File: config.mk
export PLATFORM = ihp-sg13g2
export DESIGN_NAME = ram_dp_param
export DESIGN_NICKNAME = d
export VERILOG_FILES = /design/src/rtl/ram_dp_param.sv
export SDC_FILE = /design/constraint.sdc
export NUM_CORES = 1
export LEC_CHECK = 0
export ABC_CLOCK_PERIOD_IN_PS = 5000
export CAP_MARGIN = 10
export CELL_PAD_IN_SITES_DETAIL_PLACEMENT = 0
export CELL_PAD_IN_SITES_GLOBAL_PLACEMENT = 1
export CORE_ASPECT_RATIO = 1.5
export CORE_MARGIN = 24
export CORE_UTILIZATION = 55
export CTS_CLUSTER_SIZE = 6
export DETAILED_ROUTE_END_ITERATION = 10
export DONT_BUFFER_PORTS = 1
export GPL_TIMING_DRIVEN = 0
export PLACE_DENSITY_LB_ADDON = 0.1
export REMOVE_ABC_BUFFERS = 1
export SYNTH_ARGS = -nofsm -noshare
export SYNTH_HDL_FRONTEND = slang
export SYNTH_SLANG_ARGS = --single-unit
export TNS_END_PERCENT = 10
File: constraint.sdc
create_clock -name WCLK -period 5 [get_ports WCLK]
set_clock_uncertainty 0.05 [all_clocks]
set_input_delay 1.5 -clock WCLK [delete_from_list [all_inputs] [get_ports WCLK]]
set_output_delay 1.5 -clock WCLK [all_outputs]
set_load 0.02 [all_outputs]
File: src/rtl/ram_dp_param.sv
// ============================================================================
// Module      : ram_dp_param
// Description : Dual-port distributed RAM (one write/read port, one read port)
//               with reset-driven clear sequencer, optional registered
//               write-first outputs and a write/read collision flag.
// Revision    : 1.0 - initial release
// ============================================================================
`default_nettype none

module ram_dp_param #(
    parameter int               WIDTH     = 8,
    parameter int               ADDR_W    = 4,
    parameter logic [WIDTH-1:0] INIT_WORD = '0,
    parameter bit               OUT_REG   = 1'b0
) (
    input  logic              WCLK,
    input  logic              RST,
    input  logic              WE,
    input  logic [ADDR_W-1:0] A,
    input  logic [WIDTH-1:0]  D,
    input  logic [ADDR_W-1:0] DPRA,
    output logic [WIDTH-1:0]  SPO,
    output logic [WIDTH-1:0]  DPO,
    output logic              BUSY,
    output logic              COLL
);

    localparam int                DEPTH    = 1 << ADDR_W;
    localparam logic [0:0]        ST_CLEAR = 1'b0;
    localparam logic [0:0]        ST_READY = 1'b1;
    localparam logic [ADDR_W-1:0] CNT_LAST = ADDR_W'(DEPTH - 1);

    logic [0:0]        state_q, state_d;
    logic [ADDR_W-1:0] cnt_q, cnt_d;
    logic              coll_q, coll_d;

    logic              ready;
    logic              a_match;
    logic              mem_we;
    logic [ADDR_W-1:0] mem_waddr;
    logic [WIDTH-1:0]  mem_wdata;
    logic [WIDTH-1:0]  mem [DEPTH];

    // State register
    always_ff @(posedge WCLK) begin
        if (RST) begin
            state_q <= ST_CLEAR;
            cnt_q   <= '0;
            coll_q  <= 1'b0;
        end else begin
            state_q <= state_d;
            cnt_q   <= cnt_d;
            coll_q  <= coll_d;
        end
    end

    // Next-state logic
    always_comb begin
        state_d = state_q;
        cnt_d   = cnt_q;
        case (state_q)
            ST_CLEAR: begin
                cnt_d = cnt_q + ADDR_W'(1);
                if (cnt_q == CNT_LAST) begin
                    state_d = ST_READY;
                end
            end
            ST_READY: state_d = ST_READY;
            default:  state_d = ST_CLEAR;
        endcase
    end

    // Output / memory-write logic: the clear sequencer owns the write port
    // until READY, so user writes are dropped while clearing.
    always_comb begin
        ready     = (state_q == ST_READY);
        a_match   = (DPRA == A);
        coll_d    = ready && WE && a_match;
        mem_we    = 1'b0;
        mem_waddr = A;
        mem_wdata = D;
        if (!RST) begin
            if (ready) begin
                mem_we = WE;
            end else begin
                mem_we    = 1'b1;
                mem_waddr = cnt_q;
                mem_wdata = INIT_WORD;
            end
        end
    end

    always_ff @(posedge WCLK) begin
        if (mem_we) begin
            mem[mem_waddr] <= mem_wdata;
        end
    end

    generate
        if (OUT_REG) begin : g_out_reg
            logic [WIDTH-1:0] spo_q, spo_d;
            logic [WIDTH-1:0] dpo_q, dpo_d;

            always_comb begin
                spo_d = '0;
                dpo_d = '0;
                if (ready) begin
                    spo_d = WE ? D : mem[A];
                    dpo_d = (WE && a_match) ? D : mem[DPRA];
                end
            end

            always_ff @(posedge WCLK) begin
                if (RST) begin
                    spo_q <= '0;
                    dpo_q <= '0;
                end else begin
                    spo_q <= spo_d;
                    dpo_q <= dpo_d;
                end
            end

            assign SPO = spo_q;
            assign DPO = dpo_q;
        end else begin : g_out_comb
            assign SPO = mem[A];
            assign DPO = mem[DPRA];
        end
    endgenerate

    assign BUSY = RST || (state_q == ST_CLEAR);
    assign COLL = coll_q;

endmodule

`default_nettype wire

==> summary.md, run 1 <==
| Metric | Value |
|---|---|
| WL final | 27,100 um |
| Critical path class | input port to output port |
| CP Data Arrival Time | 2.38 ns |
| DRC viols | 0 |
| Hpwl dp | 17,800 um |
| Post-CTS Setup Bufs | 0 |
| Violations in the final reports | fanout limit |
| Worst setup SP type | input port |
| Clock Latency Late Sink | 0.37 ns |
| Die X | 179 um |
| CTS Hold Bufs | 0 |
| Final core utilization | 62.2% |
| R2R Setup Slk | between 2 and 3 ns |
| Pins Over Slew Limit | 0 |
| First-pass GRT wire length | 40,400 um |
| Number of global-route vias before repair | 5,048 |
| WL/cell | 38.5 um |
| Worst r2r src | ready |
| Max-cap violations | 0 |
| Finished Cell Area | 15,600 um^2 |
| DR top layer | Metal4 |
| Worst slew margin | 65.1% |
| Final hold slack | approximately 0.28 ns |
| Worst-Margin Slew | about 0.88 ns |
| Grt ovf | 0 |
| Final critical-path share of the clock period | 78.5% |
| Share of cells above drive strength 1 | approximately 8.3% |
| Row cnt | 51 |
| Final hold viol count | 0 |
| Worst min path class | flip-flop to flip-flop |
| Fin cells | 703 |
| PD cells | ~230 nW/um^2 |
| Hold Crit Depth | 1 |
| Final Critical Period | 3.93 ns |
| Yosys reg bits | 134 |
| DIE AREA | 43,700 um^2 |
| Dpl cell area | 14,100 um^2 |
| TNS Setup | 0 ns |
| IO Pins | 37 |
| Metal2 WL | 15,300 um |
| Routed wl Metal4 | around 590 um |
| Cells after Synth | 563 |
| Metal3 wire len | 11,200 um |
| Root Buffer | buf_8 |
| CTS H-tree lvls | 5 |
| Status | finished, violations left |
| Final worst slack | 1.07 ns |
| HP Start | mem[11][4] |
| CTS tree | built |
| Input/output buffers | 0 |
| RR Endpoint | mem[2][7] |
| Total power | 3.56 mW |
| Place WS | 1.03 ns |
| Critical path capture point type | output port |
| CTS clk-pin slew, worst paths | 0.02 ns |
| Maximum vdd ir drop | 1.70 mV |
| Commonest non-fill, non-tap cells in the layout | 150 x mux2_1, 134 x dfrbpq_1, 134 x tiehi, 58 x mux4_1, 33 x buf_8 |
| Nets | 718 |
| Iter 0 DRT Violations | 202 |
| CTS buffer count | 49 |
| Synthesis warning total | 1 |
| Register area share after synthesis | a little under half |
| Worst R2R Path Depth | 7 |
| RSZ-0062 raised after global routing | false |
| DRT Pass-1 Iters | 4 |
| Max Clk Rate | 255 MHz |
| Commonest non-fill, non-tap cell in the layout | mux2_1 |
| Via Count | 4,711 |
| Largest net degree at the start of global routing | 38 |
| Setup violators final | 0 |
| Via/cell ratio | approximately 6.7 |
| Gr usage total | 8.62% |
| Initial Utilization | between 50% and 60% |
| Max-fanout violation count | 1 |
| Placed cell count | 648 |
| Mean Syn Cell Area | 25.1 um^2 |
| Static leakage | 709 nW |
| Crit-path max FO | 26 |
| Hold Path End | mem[11][4] |
| Clock Tree Buf Depth | 3 |
| Post-Syn Area | 14,100 um^2 |
| Taps Inserted | 0 |
| Core area | 25,200 um^2 |
| Critical Path RT | approximately 3.5 ns |
| Clk sink count | 134 |
| Gpl congestion | 0.481 |
| Post-cts sizing count | 0 |
| Dominant synthesized flop cell | dfrbpq_1 |
| Diodes inserted | 0 |
| Die height | 244 um |
| Syn-to-layout area delta | 10.8% |
| Routed Antenna Nets | 0 |
| Post-synthesis cell type count | 31 |
| Antenna violations before repair | 0 |
[cell usage after synthesis, types with 2 or more instances]
master	n	area, um^2
buf_8	26	613
buf_16	3	136
nor3_1	5	45.4
a221oi_1	14	203
nand2b_1	10	90.7
xor2_1	3	43.5
and3_1	4	50.8
buf_2	25	227
or2_1	8	72.6
inv_1	14	76.2
mux2_2	5	99.8
xnor2_1	4	58.1
mux2_1	150	2720
nand3_1	16	145
nor4_1	2	21.8
buf_1	6	43.5
buf_4	7	102
and2_1	12	109
mux4_1	58	2210
nor2_1	25	181
a21oi_2	2	29.0
dfrbpq_1	134	6560
a21oi_1	9	81.6
nor2b_1	7	63.5
o21ai_1	8	72.6
[cells by family (layout without fill, tap and decap cells)]
group                  Yosys count  count (layout)  share of synthesized area [%]
AO/OA/AOI/OAI                   34              34                           2.84
buffers and inverters           81              88                           8.48
flip-flops                     134             134                           46.5
multiplexers                   213             213                           35.6
other                            1             134                         0.0514
XOR/XNOR                         7               7                          0.719
AND/OR/NAND/NOR                 93              93                           5.82
[per-layer routing]
layer	up-vias	GRT usage (%)
Metal3	90	12.9
Metal2	2233	22.4
Metal1	2388	-
Metal5	-	0
Metal4	0	0.280
[registers in the layout (all words and copies together) (netlist names)]
name	flops
mem	128
cnt_q	4
COLL	1
ready	1
[cell type report]
class / instances / area [um^2]
Clock buffer: 49 / 1500
Clock inverter: 6 / 32.7
Fill cell: 1176 / 9530
Inverter: 14 / 76.2
Multi-Input combinational cell: 347 / 6360
Sequential cell: 134 / 6560
Tie cell: 134 / 973
Timing Repair Buffer: 19 / 138
[how the worst max path moves through the flow]
stage	end	startpoint
floorplan	SPO[1]	A[0]
global placement	SPO[7]	A[0]
detailed placement	DPO[5]	DPRA[1]
CTS	SPO[7]	A[0]
global route	SPO[7]	A[0]
finish	DPO[5]	DPRA[1]
[where the power goes]
part / switching (mW) / internal [mW]
clock network: 0.397 / 0.950
registers: 0.101 / 1.73
logic: 0.126 / 0.246
total: 0.624 / 2.93
[worst max-delay path: stages]
cell and delay, ns:
nor2b_1 0.16, a221oi_1 0.16, or2_1 0.14, a221oi_1 0.40
No activity file was read; power rests on OpenSTA's default activity.
==> inputs of run 2 (changes only) <==
--- a/config.mk
+++ b/config.mk
@@ -5,13 +5,14 @@
 export SDC_FILE = /design/constraint.sdc
 export NUM_CORES = 1
 export LEC_CHECK = 0
-export ABC_CLOCK_PERIOD_IN_PS = 5000
+export ABC_AREA = 1
+export ABC_CLOCK_PERIOD_IN_PS = 4100
 export CAP_MARGIN = 10
 export CELL_PAD_IN_SITES_DETAIL_PLACEMENT = 0
 export CELL_PAD_IN_SITES_GLOBAL_PLACEMENT = 1
 export CORE_ASPECT_RATIO = 1.5
 export CORE_MARGIN = 24
-export CORE_UTILIZATION = 55
+export CORE_UTILIZATION = 50
 export CTS_CLUSTER_SIZE = 6
 export DETAILED_ROUTE_END_ITERATION = 10
 export DONT_BUFFER_PORTS = 1
==> constraint.sdc (replaced) <==
create_clock -name WCLK -period 4.1 [get_ports WCLK]
set_clock_uncertainty 0.05 [all_clocks]
set_input_delay 1.23 -clock WCLK [delete_from_list [all_inputs] [get_ports WCLK]]
set_output_delay 1.23 -clock WCLK [all_outputs]
set_load 0.02 [all_outputs]
==> run 2 against run 1 <==
Net effect:
- the run still ends with fanout limit unresolved
- global-route usage grew 2.0 points
- clock power rose by 23%
- critical path depth rose by 5
- sequential power is 20% higher
==> summary.md, run 2 <==
| Metric | Value |
|---|---|
| Static leakage | 907 nW |
| Die X | 196 um |
| Max-cap violations | 0 |
| Iter 0 DRT Violations | 556 |
| Critical path capture point type | output port |
| CP Data Arrival Time | 2.61 ns |
| Yosys top cell area share | 40.2% |
| Cell taking the most area after synthesis | dfrbpq_1 |
| Final hold viol count | 0 |
| RSZ-0062 raised after global routing | false |
| Post-CTS Setup Bufs | 0 |
| Worst slew margin | 88.6% |
| Grt ovf | 0 |
| Violations in the final reports | fanout limit |
| Input/output buffers | 0 |
| Worst-Margin Slew | 0.286 ns |
| DRC viols | 0 |
| Nets | approximately 1,500 |
| Final hold slack | 0.232 ns |
| Critical path class | input port to output port |
| Worst min path class | flip-flop to flip-flop |
| Clk pwr share | 37.7% |
| Via Count | between 8,000 and 9,000 |
| Max-fanout violation count | 1 |
| RR Endpoint | mem[9][4] |
| WL final | 42,000 um |
| Synth area leaders | dfrbpq_1 40%, nand2_1 22%, nand3_1 17% |
| Worst R2R Path Depth | 14 |
| Syn-to-layout area delta | 11.0% |
| Final critical-path share of the clock period | 94.8% |
| Clk sink count | 134 |
| Clock Latency Late Sink | about 0.37 ns |
| Worst r2r src | ready |
| IO Pins | 37 |
| Worst setup path endpoint | DPO[4] |
| Diodes inserted | 0 |
| Antenna violations before repair | 0 |
| Hpwl dp | 29,100 um |
| Gpl congestion | between 0.5 and 0.6 |
| PD cells | between 200 and 250 nW/um^2 |
| Max Clk Rate | 257 MHz |
| CP startpoint | DPRA[0] |
| WP depth | 9 |
| Root Buffer | buf_8 |
| DRT Pass-1 Iters | 5 |
| Gr usage total | between 10% and 20% |
| Compound-Gate Fraction of Synth Area | around 1.1% |
| Gate power share | approximately an eighth |
| Worst setup SP type | input port |
| Critical Path, Cell by Cell | inv_1 -> buf_1 -> buf_1 -> buf_1 -> nand2_1 -> nand3_1 -> nand3_1 -> nand3_1 -> nand2_1 |
| Status | finished, violations left |
| Post-cts sizing count | 0 |
| P_int | about 3.5 mW |
| Share of cells above drive strength 1 | 5.41% |
| Cells after Synth | 1,275 |
| CTS buffer count | 49 |
| Maximum vdd ir drop | 6.46 mV |
| Initial Utilization | 51.5% |
| Crit-path max FO | 46 |
| WL/cell | 28.7 um |
| First-pass GRT wire length | 62,100 um |
| NetSw | slightly above 0.9 mW |
| DIE AREA | 52,700 um^2 |
| Yosys reg bits | 134 |
| Main combinational cell family by area after synthesis | simple AND/OR/NAND/NOR gates |
| Commonest non-fill, non-tap cells in the layout | 501 x nand2_1, 305 x nand3_1, 134 x dfrbpq_1, 134 x tiehi, 100 x buf_1 |
| Post-synthesis cell type count | 25 |
| Mean Syn Cell Area | 12.8 um^2 |
| CTS H-tree lvls | 5 |
| Commonest non-fill, non-tap cell in the layout | nand2_1 |
| R2R Setup Slk | 1.74 ns |
| Setup violators final | 0 |
| Commonest cells post-synth | 501 x nand2_1, 305 x nand3_1, 134 x dfrbpq_1 |
| Taps Inserted | 0 |
| Row cnt | 57 |
| Top-count cell post-synth | nand2_1 |
| Core area | 31,800 um^2 |
| Final core utilization | between 50% and 60% |
| Bufs and invs on worst path | 4 |
| Via/cell ratio | 5.87 |
| Crit-path slowest cell | buf_1 |
| Register area share after synthesis | 40.2% |
| Critical Path RT | roughly 2.8 ns |
| Final Critical Period | between 3 and 4 ns |
| Xor/xnor share of the synthesized area | 0.178% |
| Die height | 269 um |
| Mux share of post-synthesis cell area | 0% |
| Switching Share | 21.2% |
| CTS clk-pin slew, worst paths | 0.02 ns |
| Dominant synthesized flop cell | dfrbpq_1 |
| Register bank with the most flops | mem |
| Flop pwr share | roughly half |
| Largest net degree at the start of global routing | 66 |
| Pins Over Slew Limit | 0 |
| Synthesis warning total | 1 |
| Clock Tree Buf Depth | 3 |
| Simple-gate share of the synthesized area | between 40% and 50% |
| Critical Path Max Stage Delay | 0.28 ns |
| Top flop regs | mem x128, cnt_q x4 |
| Delay-heaviest family, CP | buffers and inverters |
| Post-Syn Area | 16,300 um^2 |
| CTS Hold Bufs | 0 |
| CTS tree | built |
| Routed Antenna Nets | 0 |
| Number of global-route vias before repair | 8,235 |
| Largest register FFs | about 130 |
[run 2: cell types whose count changed after synthesis, moves of 19 or more]
cell	change
nand2_1	+500
inv_1	+43
nand3_1	+289
nand2_2	+19
buf_1	+36
mux2_1	-150
mux4_1	-58
nand2b_1	+42
[run 2: routing by layer]
| metal | GRT usage, % | wire (um) | vias to the layer above |
|---|---|---|---|
| Metal5 | 0 | 4 | - |
| Metal3 | 16.1 | 18200 | 290 |
| Metal1 | - | - | 4409 |
| Metal4 | 0.643 | 2730 | 2 |
| Metal2 | 26.8 | 21100 | 3882 |
[run 2: metrics by stage]
stage	TNS (ns)	setup slack (ns)	total power, mW	std cells	area (um^2)
global route	0	0.0261	4.57	1461	18100
finish	0	0.214	4.41	1461	18100
floorplan	0	0.689	2.57	1305	15900
global placement	-27.36	-0.773	2.71	1305	15900
CTS	0	0.0790	4.41	1461	18100
detailed placement	0	0.0821	2.75	1406	16600
[run 2: worst reg2reg max path: cells and delay by family (launching register included)]
family,cells,stage delay [ns]
AOI/OAI and AO/OA,1,0.08
buffers and inverters,7,1.31
DFF,1,0.22
and+or+nand+nor,6,0.60
[run 2: worst min path at each step]
stage,start,endpoint,slack (ns),cells after the start
final,mem[12][0],mem[12][0],0.23,2
after global routing,mem[15][0],mem[15][0],0.25,2
after CTS,mem[14][0],mem[14][0],0.24,2
after detailed placement,mem[12][0],mem[12][0],0.23,2
after global placement,mem[12][0],mem[12][0],0.22,2
after floorplan,mem[0][0],mem[0][0],0.22,2
[run 2: layout make-up]
cell class,count,area [um^2]
fillers,1918,13600
multi-input cells,977,7990
flip-flops and latches,134,6560
clock buffers,49,1500
tie cells,134,973
repair buffers,101,735
inverters,60,336
clock inverters,6,32.7
[run 2: logic make-up (layout without fill, tap and decap cells)]
logic type,after synthesis,after routing
buffers and inverters,163,216
flip-flops,134,134
AND/OR/NAND/NOR,955,955
XOR/XNOR,2,2
other,1,134
AO/OA/AOI/OAI,20,20
[run 2: power by group through the flow]
| stage | clock network (mW) | logic [mW] | registers [mW] |
|---|---|---|---|
| after floorplan | 0 | 0.380 | 2.19 |
| after global placement | 0 | 0.489 | 2.22 |
| after detailed placement | 0 | 0.525 | 2.22 |
| after CTS | 1.67 | 0.528 | 2.21 |
| after global routing | 1.73 | 0.602 | 2.23 |
| final | 1.66 | 0.532 | 2.21 |
